File: config.mk
export PLATFORM = ihp-sg13g2
export DESIGN_NAME = instr_encoder
export DESIGN_NICKNAME = d
export VERILOG_FILES = /design/src/rtl/instr_encoder.sv
export SDC_FILE = /design/constraint.sdc
export NUM_CORES = 1
export LEC_CHECK = 0
export BUFFER_PORTS_ARGS = -buffer_cell sg13g2_buf_2
export CORE_MARGIN = 20
export CORE_UTILIZATION = 50
export CTS_BUF_LIST = sg13g2_buf_2
export CTS_CLUSTER_DIAMETER = 100
export DETAILED_ROUTE_END_ITERATION = 7
export HOLD_SLACK_MARGIN = 0.06
export MAX_ROUTING_LAYER = Metal4
export PLACE_DENSITY_LB_ADDON = 0.15
export SYNTH_ARGS = -nofsm -noshare
export SYNTH_HDL_FRONTEND = slang
export SYNTH_SLANG_ARGS = --single-unit
File: constraint.sdc
create_clock -name clk -period 1.4 [get_ports clk]
set_input_delay 0.21 -clock clk [delete_from_list [all_inputs] [get_ports clk]]
set_output_delay 0.21 -clock clk [all_outputs]
set_load 0.02 [all_outputs]
File: src/rtl/instr_encoder.sv
// RV32I instruction encoder: packs op descriptors into I/S/B/R words and writes them to instruction memory.
// Optional macro IMM_RANGE_CHECK_EN rejects out-of-range or odd-offset immediates as illegal ops.
module instr_encoder #(
  parameter int ADDR_WIDTH = 8,
  parameter int BASE_ADDR  = 0
) (
  input  logic                  clk,
  input  logic                  rst,
  input  logic                  start,
  input  logic                  in_valid,
  output logic                  in_ready,
  input  logic [3:0]            in_op,
  input  logic [4:0]            in_rd,
  input  logic [4:0]            in_rs1,
  input  logic [4:0]            in_rs2,
  input  logic signed [31:0]    in_imm,
  input  logic                  in_last,
  output logic                  mem_we,
  output logic [ADDR_WIDTH-1:0] mem_addr,
  output logic [31:0]           mem_wdata,
  output logic                  busy,
  output logic                  done,
  output logic [ADDR_WIDTH:0]   count,
  output logic                  err
);

  typedef enum logic [1:0] {IDLE, ACCEPT, WRITE, DONE} state_t;

  localparam logic [3:0] OP_ADDI = 4'd0;
  localparam logic [3:0] OP_LW   = 4'd1;
  localparam logic [3:0] OP_SW   = 4'd2;
  localparam logic [3:0] OP_BEQ  = 4'd3;
  localparam logic [3:0] OP_BNE  = 4'd4;
  localparam logic [3:0] OP_ADD  = 4'd5;
  localparam logic [3:0] OP_SUB  = 4'd6;
  localparam logic [3:0] OP_AND  = 4'd7;
  localparam logic [3:0] OP_OR   = 4'd8;

  localparam logic [ADDR_WIDTH-1:0] BASE = ADDR_WIDTH'(BASE_ADDR);
  localparam logic [ADDR_WIDTH:0]   CAP  = {1'b1, {ADDR_WIDTH{1'b0}}};

  state_t      state, state_nxt;
  logic        last_p1;
  logic        hs, full, legal, sess_start;
  logic [31:0] word;

  function automatic logic [31:0] encode(input logic [3:0] op, input logic [4:0] rd,
                                         input logic [4:0] rs1, input logic [4:0] rs2,
                                         input logic [12:0] imm);
    logic [31:0] w;
    w = '0;
    case (op)
      OP_ADDI: w = {imm[11:0], rs1, 3'b000, rd, 7'b0010011};
      OP_LW:   w = {imm[11:0], rs1, 3'b010, rd, 7'b0000011};
      OP_SW:   w = {imm[11:5], rs2, rs1, 3'b010, imm[4:0], 7'b0100011};
      OP_BEQ:  w = {imm[12], imm[10:5], rs2, rs1, 3'b000, imm[4:1], imm[11], 7'b1100011};
      OP_BNE:  w = {imm[12], imm[10:5], rs2, rs1, 3'b001, imm[4:1], imm[11], 7'b1100011};
      OP_ADD:  w = {7'b0000000, rs2, rs1, 3'b000, rd, 7'b0110011};
      OP_SUB:  w = {7'b0100000, rs2, rs1, 3'b000, rd, 7'b0110011};
      OP_AND:  w = {7'b0000000, rs2, rs1, 3'b111, rd, 7'b0110011};
      OP_OR:   w = {7'b0000000, rs2, rs1, 3'b110, rd, 7'b0110011};
      default: w = '0;
    endcase
    return w;
  endfunction

`ifdef IMM_RANGE_CHECK_EN
  function automatic logic imm_legal(input logic [3:0] op, input logic signed [31:0] imm);
    case (op)
      OP_ADDI, OP_LW, OP_SW: return (imm >= -32'sd2048) && (imm <= 32'sd2047);
      OP_BEQ, OP_BNE:        return (imm >= -32'sd4096) && (imm <= 32'sd4094) && !imm[0];
      default:               return 1'b1;
    endcase
  endfunction

  assign legal = (in_op <= OP_OR) && imm_legal(in_op, in_imm);
`else
  // Upper immediate bits are truncated away when range checking is disabled.
  logic imm_unused;
  assign imm_unused = ^in_imm[31:13];
  assign legal      = (in_op <= OP_OR);
`endif

  assign word       = encode(in_op, in_rd, in_rs1, in_rs2, in_imm[12:0]);
  assign hs         = in_valid && (state == ACCEPT);
  assign full       = (count == CAP);
  assign sess_start = start && ((state == IDLE) || (state == DONE));

  always_ff @(posedge clk or posedge rst) begin
    if (rst) state <= IDLE;
    else     state <= state_nxt;
  end

  always_comb begin
    state_nxt = state;
    case (state)
      IDLE, DONE: if (start) state_nxt = ACCEPT;
      ACCEPT: begin
        if (hs) begin
          if (full)        state_nxt = DONE;
          else if (!legal) state_nxt = in_last ? DONE : ACCEPT;
          else             state_nxt = WRITE;
        end
      end
      WRITE:   state_nxt = last_p1 ? DONE : ACCEPT;
      default: state_nxt = IDLE;
    endcase
  end

  always_comb begin
    in_ready = (state == ACCEPT);
    mem_we   = (state == WRITE);
    busy     = (state == ACCEPT) || (state == WRITE);
    done     = (state == DONE);
  end

  // Pointer and count advance as the WRITE cycle retires, so mem_addr is valid throughout WRITE.
  always_ff @(posedge clk or posedge rst) begin
    if (rst) begin
      mem_addr  <= BASE;
      mem_wdata <= '0;
      count     <= '0;
      err       <= 1'b0;
      last_p1   <= 1'b0;
    end else begin
      if (sess_start) begin
        mem_addr <= BASE;
        count    <= '0;
        err      <= 1'b0;
      end
      if (hs) begin
        mem_wdata <= word;
        last_p1   <= in_last;
        if (full || !legal) err <= 1'b1;
      end
      if (state == WRITE) begin
        mem_addr <= mem_addr + ADDR_WIDTH'(1);
        count    <= count + (ADDR_WIDTH+1)'(1);
      end
    end
  end

endmodule

Yosys cells after proc, flatten, opt, wreduce, memory -nomap -nowiden
Cells that the tools add are included.

Register bits after elaboration: 53. Bits in latches: 0. RAM bits: 0. ROM bits: 0. Bits of input ports: 56. Output and inout port bits: 54. Memories: 0.

Add/subtract/negate cells: 2. $mul: 0. Divide/modulo/power cells: 0. Magnitude comparators: 1. Equal/unequal tests: 14. Shifts and indexed selects: 0. Muxes and demuxes: 15. Bitwise logic cells: 0. Reduce and logical (&&, ||, !) cells: 11.

Operators with widths (count): 32-bit case mux with 9 select lines (1); 9-bit 2-to-1 mux (2); 4-bit by 3-bit == test with 1-bit output (second input constant) (4); 8-bit 2-to-1 mux (2); 2-bit 2-to-1 mux (6); 9-bit by 1-bit adder with 9-bit output (second input constant) (1); 9-bit == test (second input constant) (1); 8-bit by 1-bit adder with 8-bit output (second input constant) (1); 4-bit by 2-bit == test with 1-bit output (second input constant) (2); 2-bit case mux with 3 select lines (1); 2-bit == test (second input constant) (2); 4-bit by 1-bit == test with 1-bit output (second input constant) (1); 4-bit == test (second input constant) (1); 4-bit less-or-equal comparator (second input constant) (1); 4-bit zero test (1); 1-bit logical OR (3); 1-bit 2-to-1 mux (3); 2-bit by 1-bit == test with 1-bit output (second input constant) (1); 1-bit logical AND (2); 2-bit zero test (1); 2-bit by 1-bit inequality test with 1-bit output (second input constant) (1); 2-bit inequality test (second input constant) (1); 2-bit AND reduction (1); 2-bit nonzero test (1); other kinds (2) (2).

Longest topological paths before layout
Gate-level depths: netlist of run 1.

Depth after elaboration: 6. Depth in mapped cells: 6. Depth with buffers taken out: 5.

Worst setup path after synthesis of run 1
Ideal clock, no wire load.

Path kind: register to register. Start: register count[0]. End: register count[8]. Data arrival time: 0.901 ns. Path slack: 0.377 ns. Stages on the path, launching flop included: 5. Buffers on the path: 0. Clock period less this slack: 1.023 ns. Cell sequence: dfrbpq_1 -> nand3_1 -> nor4_2 -> a21oi_1 -> mux2_1.

Longest elaborated chain between the ends: 2.

RTL lines: start, declared (RTL line 23) `output logic [ADDR_WIDTH:0] count,`; start signal, assigned (RTL line 138) `count <= count + (ADDR_WIDTH+1)'(1);`; 9-bit by 1-bit adder with 9-bit output (RTL line 138); 9-bit 2-to-1 mux (RTL line 136) `if (state == WRITE) begin`.

Every way passes these cells. A chain may end at the register's enable or synchronous reset.

Worst setup path in the final report of run 1
Start: register state[1]. End: register last_p1.

Longest elaborated chain between the ends: 2.

RTL lines: start, declared (RTL line 42) `state_t state, state_nxt;`; start signal, assigned (RTL line 91) `else state <= state_nxt;`; 2-bit by 1-bit == test with 1-bit output (RTL line 85) `assign hs = in_valid && (state == ACCEPT);`; 1-bit logical AND (RTL line 85); end signal, assigned (RTL line 133) `last_p1 <= in_last;`; end, declared (RTL line 43) `logic last_p1;`.

Every way passes these cells.

==> impl_results.md, run 1 <==
* Internal power at 0.00332 W
* Post-cts gate resize count at 0
* Max Clock Skew at 0.00901 ns
* Synth top cells by count: o21ai_1, dfrbpq_1, inv_1
* Setup violators final at 0
* Combinational power share at 0.320
* Root Buffer: buf_2
* Power density cells at 814 nW/µm²
* Drc violations at 0
* Routability congestion estimate at 0.660
* CP max stage cell: dfrbpq_1
* Wirelength per Cell at 24.7 µm
* Cell variety after synth at 35
* Crit. End Element: flip-flop
* Max cap viols at 0
* Outcome: completed
* Sw Share at 0.306
* Layout Nets at 481
* NetSw at 0.00146 W
* Post-route minimum period at 1.21 ns
* Core Area at 9300 µm²
* Post-synthesis simple-gate area fraction at 0.215
* DRT Pass-1 Iters at 4
* Global Route Usage Sum at 0.104
* Clk buf depth at 2
* Worst Setup Start Kind: flip-flop
* Sequential fraction of the synthesis area at 0.503
* FILL cells at 499
* Avg Cell Area, Syn at 15.7 µm²
* Post-DP HPWL at 8540 µm
* Crit path max fanout at 8
* Arrival time at the worst endpoint at 1.35 ns
* Min-Delay Path Class: input pin to flip-flop
* Maximum VDD drop at 5.41 mV
* Initial antenna violation count at 0
* Fraction of layout cells with a size suffix above 1 at 0.249
* Tcrit/Tclk final at 0.862
* Rel. slew slack at 0.855
* Final Routed Wirelength at 10,600 µm
* Largest family of logic cells by synthesized area: simple AND/OR/NAND/NOR gates
* Clock-pin slew on the worst setup and hold paths at 0.08 ns
* Post-synthesis xor/xnor area fraction at 0.00596
* Final hold slack at 0.114 ns
* Crit Path Class: flip-flop to flip-flop
* Slew of the pin with the lowest slew margin at 0.363 ns
* Max Freq at 829 MHz
* CTS Buf Count at 9
* Proportion of synthesized area in mux cells at 0.0190
* CP required at 1.54 ns
* Slowest stage delay, CP at 0.26 ns
* Htree depth at 3
* Top cell by count, worst path: buf_1
* Max Transition Viols Final at 0
* DIE AREA at 19,200 µm²
* Top FF cell, synth: dfrbpq_1
* FP Rows at 25
* Max-fanout violation count at 0
* Tapcells at 0
* TNS Setup at 0 ns
* Synth Cell Area at 4870 µm²
* Post-route core utilization at 0.632
* P&R area growth vs syn at 20.7%
* Clock Latency Late Sink at 0.25 ns
* Vias in the first global route at 2,539
* YS warnings at 1
* I/O pin total at 110
* Ranking of synthesized cells by area: dfrbpq_1, o21ai_1, a22oi_1
* Worst path bufs/invs at 3
* Fraction of power consumed by the clock network at 0.094
* Number of port buffers at 88
* Die Ht at 139 µm
* Antenna diodes at 0
* Final Hold Viols at 0
* Register bit total from synthesis at 50
* Aggregate global routing overflow at 0
* Leak at 242 nW
* Starting density of the core at 0.524
* Syn Inst Count at 311
* Horiz. Die Dim at 139 µm
* Cell taking the most area after synthesis: dfrbpq_1
* Register share of total power at 0.587
* Area share of the largest cell type after synthesis at 0.503
* Antenna Nets Post-Route at 0
* First-pass GRT wire length at 16,300 µm
* Top-count cell post-synth: o21ai_1
* Post-CTS setup repair buffer count at 0
* Vias/cell at 6.03
* Critical path's top delay family: buffers and inverters
* DR iter-0 viols at 222
* Largest net degree at the start of global routing at 9
* Crit path cell chain: nand3b_1 -> buf_1 -> buf_1 -> buf_1 -> mux2_1
* CTS Sinks at 50
* Cts hold-fix bufs at 0
* Compound-gate portion of the synthesized area at 0.185
* Vias post-DR at 2,589
* CTS tree: built
* RSZ-0062 raised after global routing: no
-- layout by cell type, fill, tap and decap left out, types with 6 or more instances in the layout --
| cell | n |
|---|---|
| nor2b_1 | 6 |
| a21oi_1 | 15 |
| nand2_1 | 20 |
| dfrbpq_1 | 50 |
| o21ai_1 | 53 |
| nor2_1 | 15 |
| inv_1 | 35 |
| a22oi_1 | 20 |
| buf_1 | 30 |
| nand3_1 | 17 |
| nand3b_1 | 15 |
| buf_2 | 100 |
| and2_1 | 12 |
-- logic make-up (layout without fill, tap and decap cells) --
logic type | count (synthesis) | in the layout
XOR/XNOR | 2 | 2
other | 1 | 2
buffers and inverters | 50 | 167
AND/OR/NAND/NOR | 110 | 110
multiplexers | 5 | 5
flip-flops | 50 | 50
AO/OA/AOI/OAI | 93 | 93
-- worst paths after layout --
path / to / slack, ns / cells after the start / startpoint
setup / recovery: last_p1$_DFFE_PP0P_ / 0.19 / 5 / state[1]$_DFFE_PP0P_
hold / removal: mem_wdata[15]$_DFFE_PP0P_ / 0.11 / 3 / in_rs1[0]
setup reg to reg: last_p1$_DFFE_PP0P_ / 0.19 / 5 / state[1]$_DFFE_PP0P_
hold reg to reg: mem_wdata[12]$_DFFE_PP0P_ / 0.30 / 2 / mem_wdata[12]$_DFFE_PP0P_
max in group asynchronous: mem_wdata[12]$_DFFE_PP0P_ / 0.69 / 4 / rst
min in group asynchronous: mem_wdata[15]$_DFFE_PP0P_ / 0.32 / 2 / rst
-- worst min-delay path, stage by stage --
cell     delay (ns)
buf_2          0.06
nand3_1        0.04
o21ai_1        0.04
-- power by group through the flow --
stage	combinational (W)	sequential, W	clock [W]
after global placement	0.00152	0.00284	0
final	0.00153	0.00281	0.000448
after global routing	0.00168	0.00284	0.000508
after floorplan	0.000682	0.00305	0
after CTS	0.00155	0.00281	0.000466
after detailed placement	0.00155	0.00285	0
-- per-stage QoR --
| stage | setup slack, ns | total power (W) | instance area (µm²) | instances |
|---|---|---|---|---|
| 2_1_floorplan | 0.108 | 0.00374 | 4880 | 312 |
| 3_3_place_gp | 0.227 | 0.00436 | 5760 | 414 |
| 3_5_place_dp | 0.207 | 0.00440 | 5760 | 414 |
| 4_1_cts | 0.175 | 0.00483 | 5880 | 429 |
| 5_1_grt | 0.0979 | 0.00503 | 5880 | 429 |
| 6_report | 0.193 | 0.00478 | 5880 | 429 |
-- registers in the layout, indices dropped and copies added (netlist names) --
signal     cells
mem_addr       8
err            1
mem_wdata     29
last_p1        1
count          9
state          2
-- cell type report --
type | instances | area [µm²] | share of cell area
Clock inverter | 6 | 32.7 | 0.00556
Inverter | 30 | 165 | 0.0281
Tie cell | 2 | 14.5 | 0.00247
Timing Repair Buffer | 122 | 1070 | 0.181
Multi-Input combinational cell | 210 | 2070 | 0.352
Clock buffer | 9 | 81.6 | 0.0139
Sequential cell | 50 | 2450 | 0.417
-- metal layers --
layer | global-route usage | share of wire | wire [µm]
Metal2 | 0.193 | 0.51 | 5450
Metal3 | 0.114 | 0.45 | 4730
Metal4 | 0 | 0.040 | 427
Metal5 | - | 0 | 0
No activity file was read; power rests on OpenSTA's default activity.
==> run 2: changes to the inputs <==
--- a/config.mk
+++ b/config.mk
@@ -5,6 +5,7 @@
 export SDC_FILE = /design/constraint.sdc
 export NUM_CORES = 1
 export LEC_CHECK = 0
+export ABC_AREA = 1
 export BUFFER_PORTS_ARGS = -buffer_cell sg13g2_buf_2
 export CORE_MARGIN = 20
 export CORE_UTILIZATION = 50
==> impl_results.md, run 2 <==
* RSZ-0062 raised after global routing: no
* Critical path's top delay family: simple AND/OR/NAND/NOR gates
* YS warnings at 1 (unchanged)
* Wl on Metal2 at 5010 µm (-8.0%)
* Number of port buffers at 88 (unchanged)
* Aggregate global routing overflow at 0 (unchanged)
* Htree depth at 3 (unchanged)
* Wirelength per Cell at 23.1 µm (-6.4%)
* Slowest stage delay, CP at 0.22 ns (-0.04 ns)
* Max Transition Viols Final at 0 (unchanged)
* Combinational power share at 0.319 (about the same)
* Outcome: completed
* Cell taking the most area after synthesis: dfrbpq_1
* CP required at 1.54 ns (about the same)
* Register bit total from synthesis at 50 (unchanged)
* Max Freq at 829 MHz (about the same)
* Top FF cell, synth: dfrbpq_1
* Clock Latency Late Sink at 0.26 ns (about the same)
* Vias/cell at 5.32 (-12%)
* Min-Delay Path Class: input pin to flip-flop
* Avg Cell Area, Syn at 15.7 µm² (+0.23%)
* Synth top cells by count: nand2_1, dfrbpq_1, inv_1
* Layout Nets at 446 (-7.3%)
* Drc violations at 0 (unchanged)
* Metal4 wire len at 165 µm (-61%)
* Top routing layer in use: Metal4
* FP Rows at 24 (-4.0%)
* Worst Setup Start Kind: flip-flop
* Regs by FF count: mem_wdata: 29 flops, count: 9 flops, mem_addr: 8 flops
* Root Buffer: buf_2
* Core Area at 8530 µm² (-8.2%)
* Fraction of layout cells with a size suffix above 1 at 0.294 (+0.0450)
* DIE AREA at 18,000 µm² (-6.3%)
* Global Route Usage Sum at 0.0978 (-0.00596)
* Arrival time at the worst endpoint at 1.34 ns (about the same)
* Post-CTS setup repair buffer count at 0 (unchanged)
* Post-DP HPWL at 7400 µm (-13%)
* Final Hold Viols at 0 (unchanged)
* Most frequent cells in the layout: buf_2, nand2_1, dfrbpq_1, inv_1, nor2_1
* Vias in the first global route at 2,174 (-14%)
* First-pass GRT wire length at 13,600 µm (-16%)
* Max Clock Skew at 0.00796 ns (-0.00105 ns)
* FILL cells at 477 (-4.4%)
* Crit path max fanout at 8 (unchanged)
* Sequential fraction of the synthesis area at 0.551 (+0.0484)
* Cts hold-fix bufs at 0 (unchanged)
* NetSw at 0.00144 W (-1.1%)
* Metal3 wire length at 3930 µm (-17%)
* Synth Cell Area at 4440 µm² (-8.8%)
* Post-route minimum period at 1.21 ns (-0.000334 ns)
* Internal power at 0.00333 W (+0.42%)
* Setup violators final at 0 (unchanged)
* Final Routed Wirelength at 9110 µm (-14%)
* Tapcells at 0 (unchanged)
* Fraction of power consumed by the clock network at 0.093 (about the same)
* Register share of total power at 0.588 (about the same)
* Horiz. Die Dim at 134 µm (-3.2%)
* CTS Sinks at 50 (unchanged)
* Crit path cell chain: inv_4 -> nor2_2 -> inv_2 -> nor2b_2 -> inv_4 -> buf_1 -> nor2_2 -> nand2_1 -> nand2_1
* Crit. End Element: flip-flop
* Vias post-DR at 2,098 (-19%)
* Antenna diodes at 0 (unchanged)
* Clock-pin slew on the worst setup and hold paths at 0.07 ns (about the same)
* Ranking of synthesized cells by area: dfrbpq_1, nand2_1, inv_1
* Starting density of the core at 0.521 (-0.00328)
* Area share of the largest cell type after synthesis at 0.551 (+0.0484)
* TNS Setup at 0 ns (unchanged)
* Post-placement cell area at 5240 µm² (-9.2%)
* Syn Inst Count at 283 (-9.0%)
* Clk buf depth at 2 (unchanged)
* Sw Share at 0.302 (-0.00330)
* DP Cell Count at 379 (-8.5%)
* Routability congestion estimate at 0.651 (-1.4%)
* Design Power at 0.00478 W (about the same)
* Power density cells at 893 nW/µm² (+9.8%)
* Slew of the pin with the lowest slew margin at 0.225 ns (-0.137 ns)
* Die Ht at 134 µm (-3.2%)
* Post-cts gate resize count at 0 (unchanged)
* CP max stage cell: dfrbpq_1
* I/O pin total at 110 (unchanged)
* P&R area growth vs syn at 20.4%
* DRT Pass-1 Iters at 4 (unchanged)
* Maximum VDD drop at 8.69 mV (+61%)
* CTS tree: built
* Most flop-heavy register: mem_wdata
* Tcrit/Tclk final at 0.862 (about the same)
* Leak at 223 nW (-8.0%)
* Largest net degree at the start of global routing at 9 (unchanged)
* Final Instance Area at 5350 µm² (-9.0%)
* Worst path bufs/invs at 4 (+1)
* Rel. slew slack at 0.910 (+0.0547)
* Crit Path Class: flip-flop to flip-flop
* Cell variety after synth at 28 (-20%)
* CTS Buf Count at 9 (unchanged)
* Initial antenna violation count at 0 (unchanged)
* DR iter-0 viols at 94 (-58%)
* Antenna Nets Post-Route at 0 (unchanged)
* Largest register FFs at 29 (unchanged)
* Max-fanout violation count at 0 (unchanged)
* Commonest non-fill, non-tap cell in the layout: buf_2
* Final non-filler cell total at 394 (-8.2%)
* Max cap viols at 0 (unchanged)
* Top-count cell post-synth: nand2_1
[run 2: cell count changes after synthesis, moves of 8 or more]
cell | before | now
and2_1 | 12 | 4
buf_1 | 11 | 3
nand2_1 | 20 | 55
nand3b_1 | 15 | 2
nor2_1 | 15 | 25
o21ai_1 | 53 | 20
[run 2: path summary, 6_finish.rpt]
path                                       from                        end  slack, ns  cells past startpoint
max                        state[0]$_DFFE_PP0P_  mem_wdata[22]$_DFFE_PP0P_       0.19                      9
min                                   in_rs2[0]  mem_wdata[20]$_DFFE_PP0P_       0.11                      3
max in group asynchronous                   rst  mem_wdata[18]$_DFFE_PP0P_       0.75                      4
max reg2reg                state[0]$_DFFE_PP0P_  mem_wdata[22]$_DFFE_PP0P_       0.19                      9
min reg2reg                count[8]$_DFFE_PP0P_       count[8]$_DFFE_PP0P_       0.30                      1
min in group asynchronous                   rst  mem_wdata[24]$_DFFE_PP0P_       0.29                      2
[run 2: cell families after synthesis]
| kind of cell | Yosys count | synth area share |
|---|---|---|
| AND/OR/NAND/NOR | 126 | 0.234 |
| AO/OA/AOI/OAI | 56 | 0.124 |
| flip-flops | 50 | 0.551 |
| buffers and inverters | 48 | 0.0821 |
| XOR/XNOR | 1 | 0.00327 |
| multiplexers | 1 | 0.00408 |
| other | 1 | 0.00163 |
[run 2: final cells by class]
class | count | area, µm² | share of cell area
inverters | 39 | 229 | 0.0427
clock inverters | 6 | 32.7 | 0.00610
clock buffers | 9 | 81.6 | 0.0153
multi-input cells | 184 | 1620 | 0.303
flip-flops and latches | 50 | 2450 | 0.458
repair buffers | 104 | 922 | 0.172
tie cells | 2 | 14.5 | 0.00271
[run 2: per-stage QoR]
| stage | hold slack [ns] | utilization | setup slack (ns) |
|---|---|---|---|
| after floorplan | 0.282 | - | 0.108 |
| after global placement | 0.273 | 0.614 | 0.258 |
| after detailed placement | 0.282 | 0.614 | 0.218 |
| after CTS | 0.0885 | 0.627 | 0.186 |
| after global routing | 0.0616 | 0.627 | 0.109 |
| final | 0.106 | 0.627 | 0.194 |
[run 2: power groups by stage]
stage          logic [W]  registers, W  clock network, W
3_3_place_gp     0.00152       0.00284                 0
4_1_cts          0.00156       0.00281          0.000465
3_5_place_dp     0.00155       0.00286                 0
6_report         0.00153       0.00281          0.000444
2_1_floorplan   0.000734       0.00309                 0
5_1_grt          0.00168       0.00285          0.000514
[run 2: worst min-delay path: cells and delay by family]
family,cells,cell delay (ns)
and+or+nand+nor,2,0.07
buffers and inverters,1,0.06
[run 2: per-layer routing]
metal | vias up | GRT usage
Metal1 | 1167 | -
Metal2 | 902 | 0.184
Metal3 | 29 | 0.106
Metal4 | 0 | 0
Metal5 | - | -
==> run 3: changes to the inputs <==
--- a/config.mk
+++ b/config.mk
@@ -8,7 +8,7 @@
 export ABC_AREA = 1
 export BUFFER_PORTS_ARGS = -buffer_cell sg13g2_buf_2
 export CORE_MARGIN = 20
-export CORE_UTILIZATION = 50
+export CORE_UTILIZATION = 51
 export CTS_BUF_LIST = sg13g2_buf_2
 export CTS_CLUSTER_DIAMETER = 100
 export DETAILED_ROUTE_END_ITERATION = 7
==> impl_results.md, run 3 (synthesized netlist as in run 2, its figures left out) <==
* Cts hold-fix bufs at 0 (unchanged)
* Post-route minimum period at 1.19 ns (-0.0204 ns)
* CTS Sinks at 50 (unchanged)
* FF-to-FF Start: state[0]$_DFFE_PP0P_
* Root Buffer: buf_2
* Core Area at 8100 µm² (-5.1%)
* TNS Setup at 0 ns (unchanged)
* FP Rows at 23 (-4.2%)
* Crit Path Class: flip-flop to flip-flop
* Starting density of the core at 0.549 (+0.0282)
* Clock-pin slew on the worst setup and hold paths at 0.08 ns (about the same)
* Arrival time at the worst endpoint at 1.31 ns (-0.03 ns)
* DP Cell Count at 383 (+1.1%)
* First-pass GRT wire length at 14,000 µm (+2.7%)
* Vias post-DR at 2,124 (+1.2%)
* Crit path cell chain: inv_4 -> nor2_2 -> inv_2 -> nor2b_2 -> buf_1 -> buf_1 -> nand3_1 -> o21ai_1
* CP endpoint: mem_wdata[25]$_DFFE_PP0P_
* CP max stage cell: dfrbpq_1
* DR iter-0 viols at 91 (-3.2%)
* Tapcells at 0 (unchanged)
* CP required at 1.53 ns (about the same)
* DRT Pass-1 Iters at 7 (+3)
* Slowest stage delay, CP at 0.23 ns (about the same)
* RSZ-0062 raised after global routing: no
* Clock Latency Late Sink at 0.26 ns (about the same)
* Vias/cell at 5.34 (+0.22%)
* Sw Share at 0.303 (+0.000728)
* Commonest non-fill, non-tap cell in the layout: buf_2
* Max Freq at 843 MHz (+1.7%)
* Setup violators final at 0 (unchanged)
* Drc violations at 0 (unchanged)
* Rel. slew slack at 0.908 (-0.00168)
* Top cell by count, worst path: buf_1
* CTS Buf Count at 9 (unchanged)
* Maximum VDD drop at 9.44 mV (+8.6%)
* Vias in the first global route at 2,219 (+2.1%)
* Routability congestion estimate at 0.676 (+3.8%)
* Initial antenna violation count at 0 (unchanged)
* Post-placement cell area at 5260 µm² (+0.49%)
* Largest register FFs at 29 (unchanged)
* Most frequent cells in the layout: buf_2, nand2_1, dfrbpq_1, inv_1, nor2_1
* Max Clock Skew at 0.0101 ns (+0.00214 ns)
* Wirelength per Cell at 23.1 µm (about the same)
* Crit. End Element: flip-flop
* Layout Nets at 450 (+0.90%)
* Max cap viols at 0 (unchanged)
* Leak at 192 nW (-14%)
* Post-cts gate resize count at 0 (unchanged)
* Die Ht at 133 µm (-0.69%)
* Aggregate global routing overflow at 0 (unchanged)
* Combinational power share at 0.322 (+0.003)
* P&R area growth vs syn at 21.0%
* Final non-filler cell total at 398 (+1.0%)
* Power density cells at 893 nW/µm² (about the same)
* Register Area at 2450 µm² (unchanged)
* Most flop-heavy register: mem_wdata
* CP startpoint: state[0]$_DFFE_PP0P_
* Slew of the pin with the lowest slew margin at 0.230 ns (+0.00422 ns)
* FILL cells at 454 (-4.8%)
* Post-CTS setup repair buffer count at 0 (unchanged)
* Fraction of layout cells with a size suffix above 1 at 0.286 (-0.00798)
* Htree depth at 3 (unchanged)
* DIE AREA at 17,800 µm² (-1.4%)
* Setup slack at placement at 0.249 ns (+0.0313 ns)
* Final Routed Wirelength at 9210 µm (+1.1%)
* I/O pin total at 110 (unchanged)
* Crit path max fanout at 8 (unchanged)
* Register share of total power at 0.585 (-0.003)
* Clk buf depth at 2 (unchanged)
* Max-fanout violation count at 0 (unchanged)
* Global Route Usage Sum at 0.0998 (+0.00204)
* Min-Delay Path Class: input pin to flip-flop
* Post-DP HPWL at 7510 µm (+1.5%)
* Max Transition Viols Final at 0 (unchanged)
* Regs by FF count: mem_wdata: 29 flops, count: 9 flops, mem_addr: 8 flops
* R2R depth at 8 (-1)
* Antenna diodes at 0 (unchanged)
* NetSw at 0.00145 W (+0.66%)
* Tcrit/Tclk final at 0.847 (-0.0146)
* Worst Setup Start Kind: flip-flop
* Final WS setup at 0.214 ns (+0.0204 ns)
* Largest net degree at the start of global routing at 9 (unchanged)
* Number of port buffers at 88 (unchanged)
* Horiz. Die Dim at 133 µm (-0.69%)
* Final Instance Area at 5380 µm² (+0.47%)
* Outcome: completed
* Worst R2R End: mem_wdata[25]$_DFFE_PP0P_
* CTS tree: built
* FF-to-FF setup slack at 0.21 ns (+0.02 ns)
* Antenna Nets Post-Route at 0 (unchanged)
* Fraction of power consumed by the clock network at 0.093 (about the same)
* Multi-input combinational cell area at 1620 µm² (unchanged)
* Internal power at 0.00335 W (+0.31%)
* Final Hold Viols at 0 (unchanged)
## run 3: how the worst min path moves through the flow
stage	from	to	slack, ns	cells past startpoint
4_1_cts	in_rs2[2]	mem_wdata[22]$_DFFE_PP0P_	0.09	3
3_3_place_gp	count[8]$_DFFE_PP0P_	count[8]$_DFFE_PP0P_	0.27	1
5_1_grt	in_rs2[4]	mem_wdata[24]$_DFFE_PP0P_	0.08	3
3_5_place_dp	count[8]$_DFFE_PP0P_	count[8]$_DFFE_PP0P_	0.28	1
2_1_floorplan	last_p1$_DFFE_PP0P_	last_p1$_DFFE_PP0P_	0.28	2
6_report	in_rs2[3]	mem_wdata[23]$_DFFE_PP0P_	0.10	3
## run 3: final cells by class
cell class	count	area share
clock buffer	9	0.0152
clock inverter	6	0.00607
inverter	39	0.0425
multi-input combinational	184	0.302
sequential	50	0.456
tie	2	0.00270
timing repair buffer	108	0.176
## run 3: power by group through the flow
stage	registers [W]	clock network, W	logic (W)
after global placement	0.00284	0	0.00154
after detailed placement	0.00285	0	0.00157
after CTS	0.00281	0.000460	0.00157
final	0.00281	0.000448	0.00154
after global routing	0.00284	0.000502	0.00169
after floorplan	0.00309	0	0.000734
## run 3: layer usage
metal | track usage | wire length (µm) | vias to the layer above
Metal1 | - | - | 1175
Metal2 | 0.181 | 4940 | 913
Metal3 | 0.114 | 4140 | 36
Metal4 | 0 | 132 | 0
Metal5 | - | 0 | -
## run 3: worst max-delay path, delay by kind of cell (launching register included)
kind / cells / cell delay [ns]
buffers and inverters: 4 / 0.46
AND/OR/NAND/NOR: 3 / 0.32
flip-flops: 1 / 0.23
AO/OA/AOI/OAI: 1 / 0.05
## run 3: stage by stage
step / hold slack [ns] / utilization / power (W)
2_1_floorplan: 0.282 / - / 0.00382
3_3_place_gp: 0.271 / 0.650 / 0.00438
3_5_place_dp: 0.278 / 0.650 / 0.00442
4_1_cts: 0.0915 / 0.664 / 0.00484
5_1_grt: 0.0752 / 0.664 / 0.00504
6_report: 0.102 / 0.664 / 0.00480
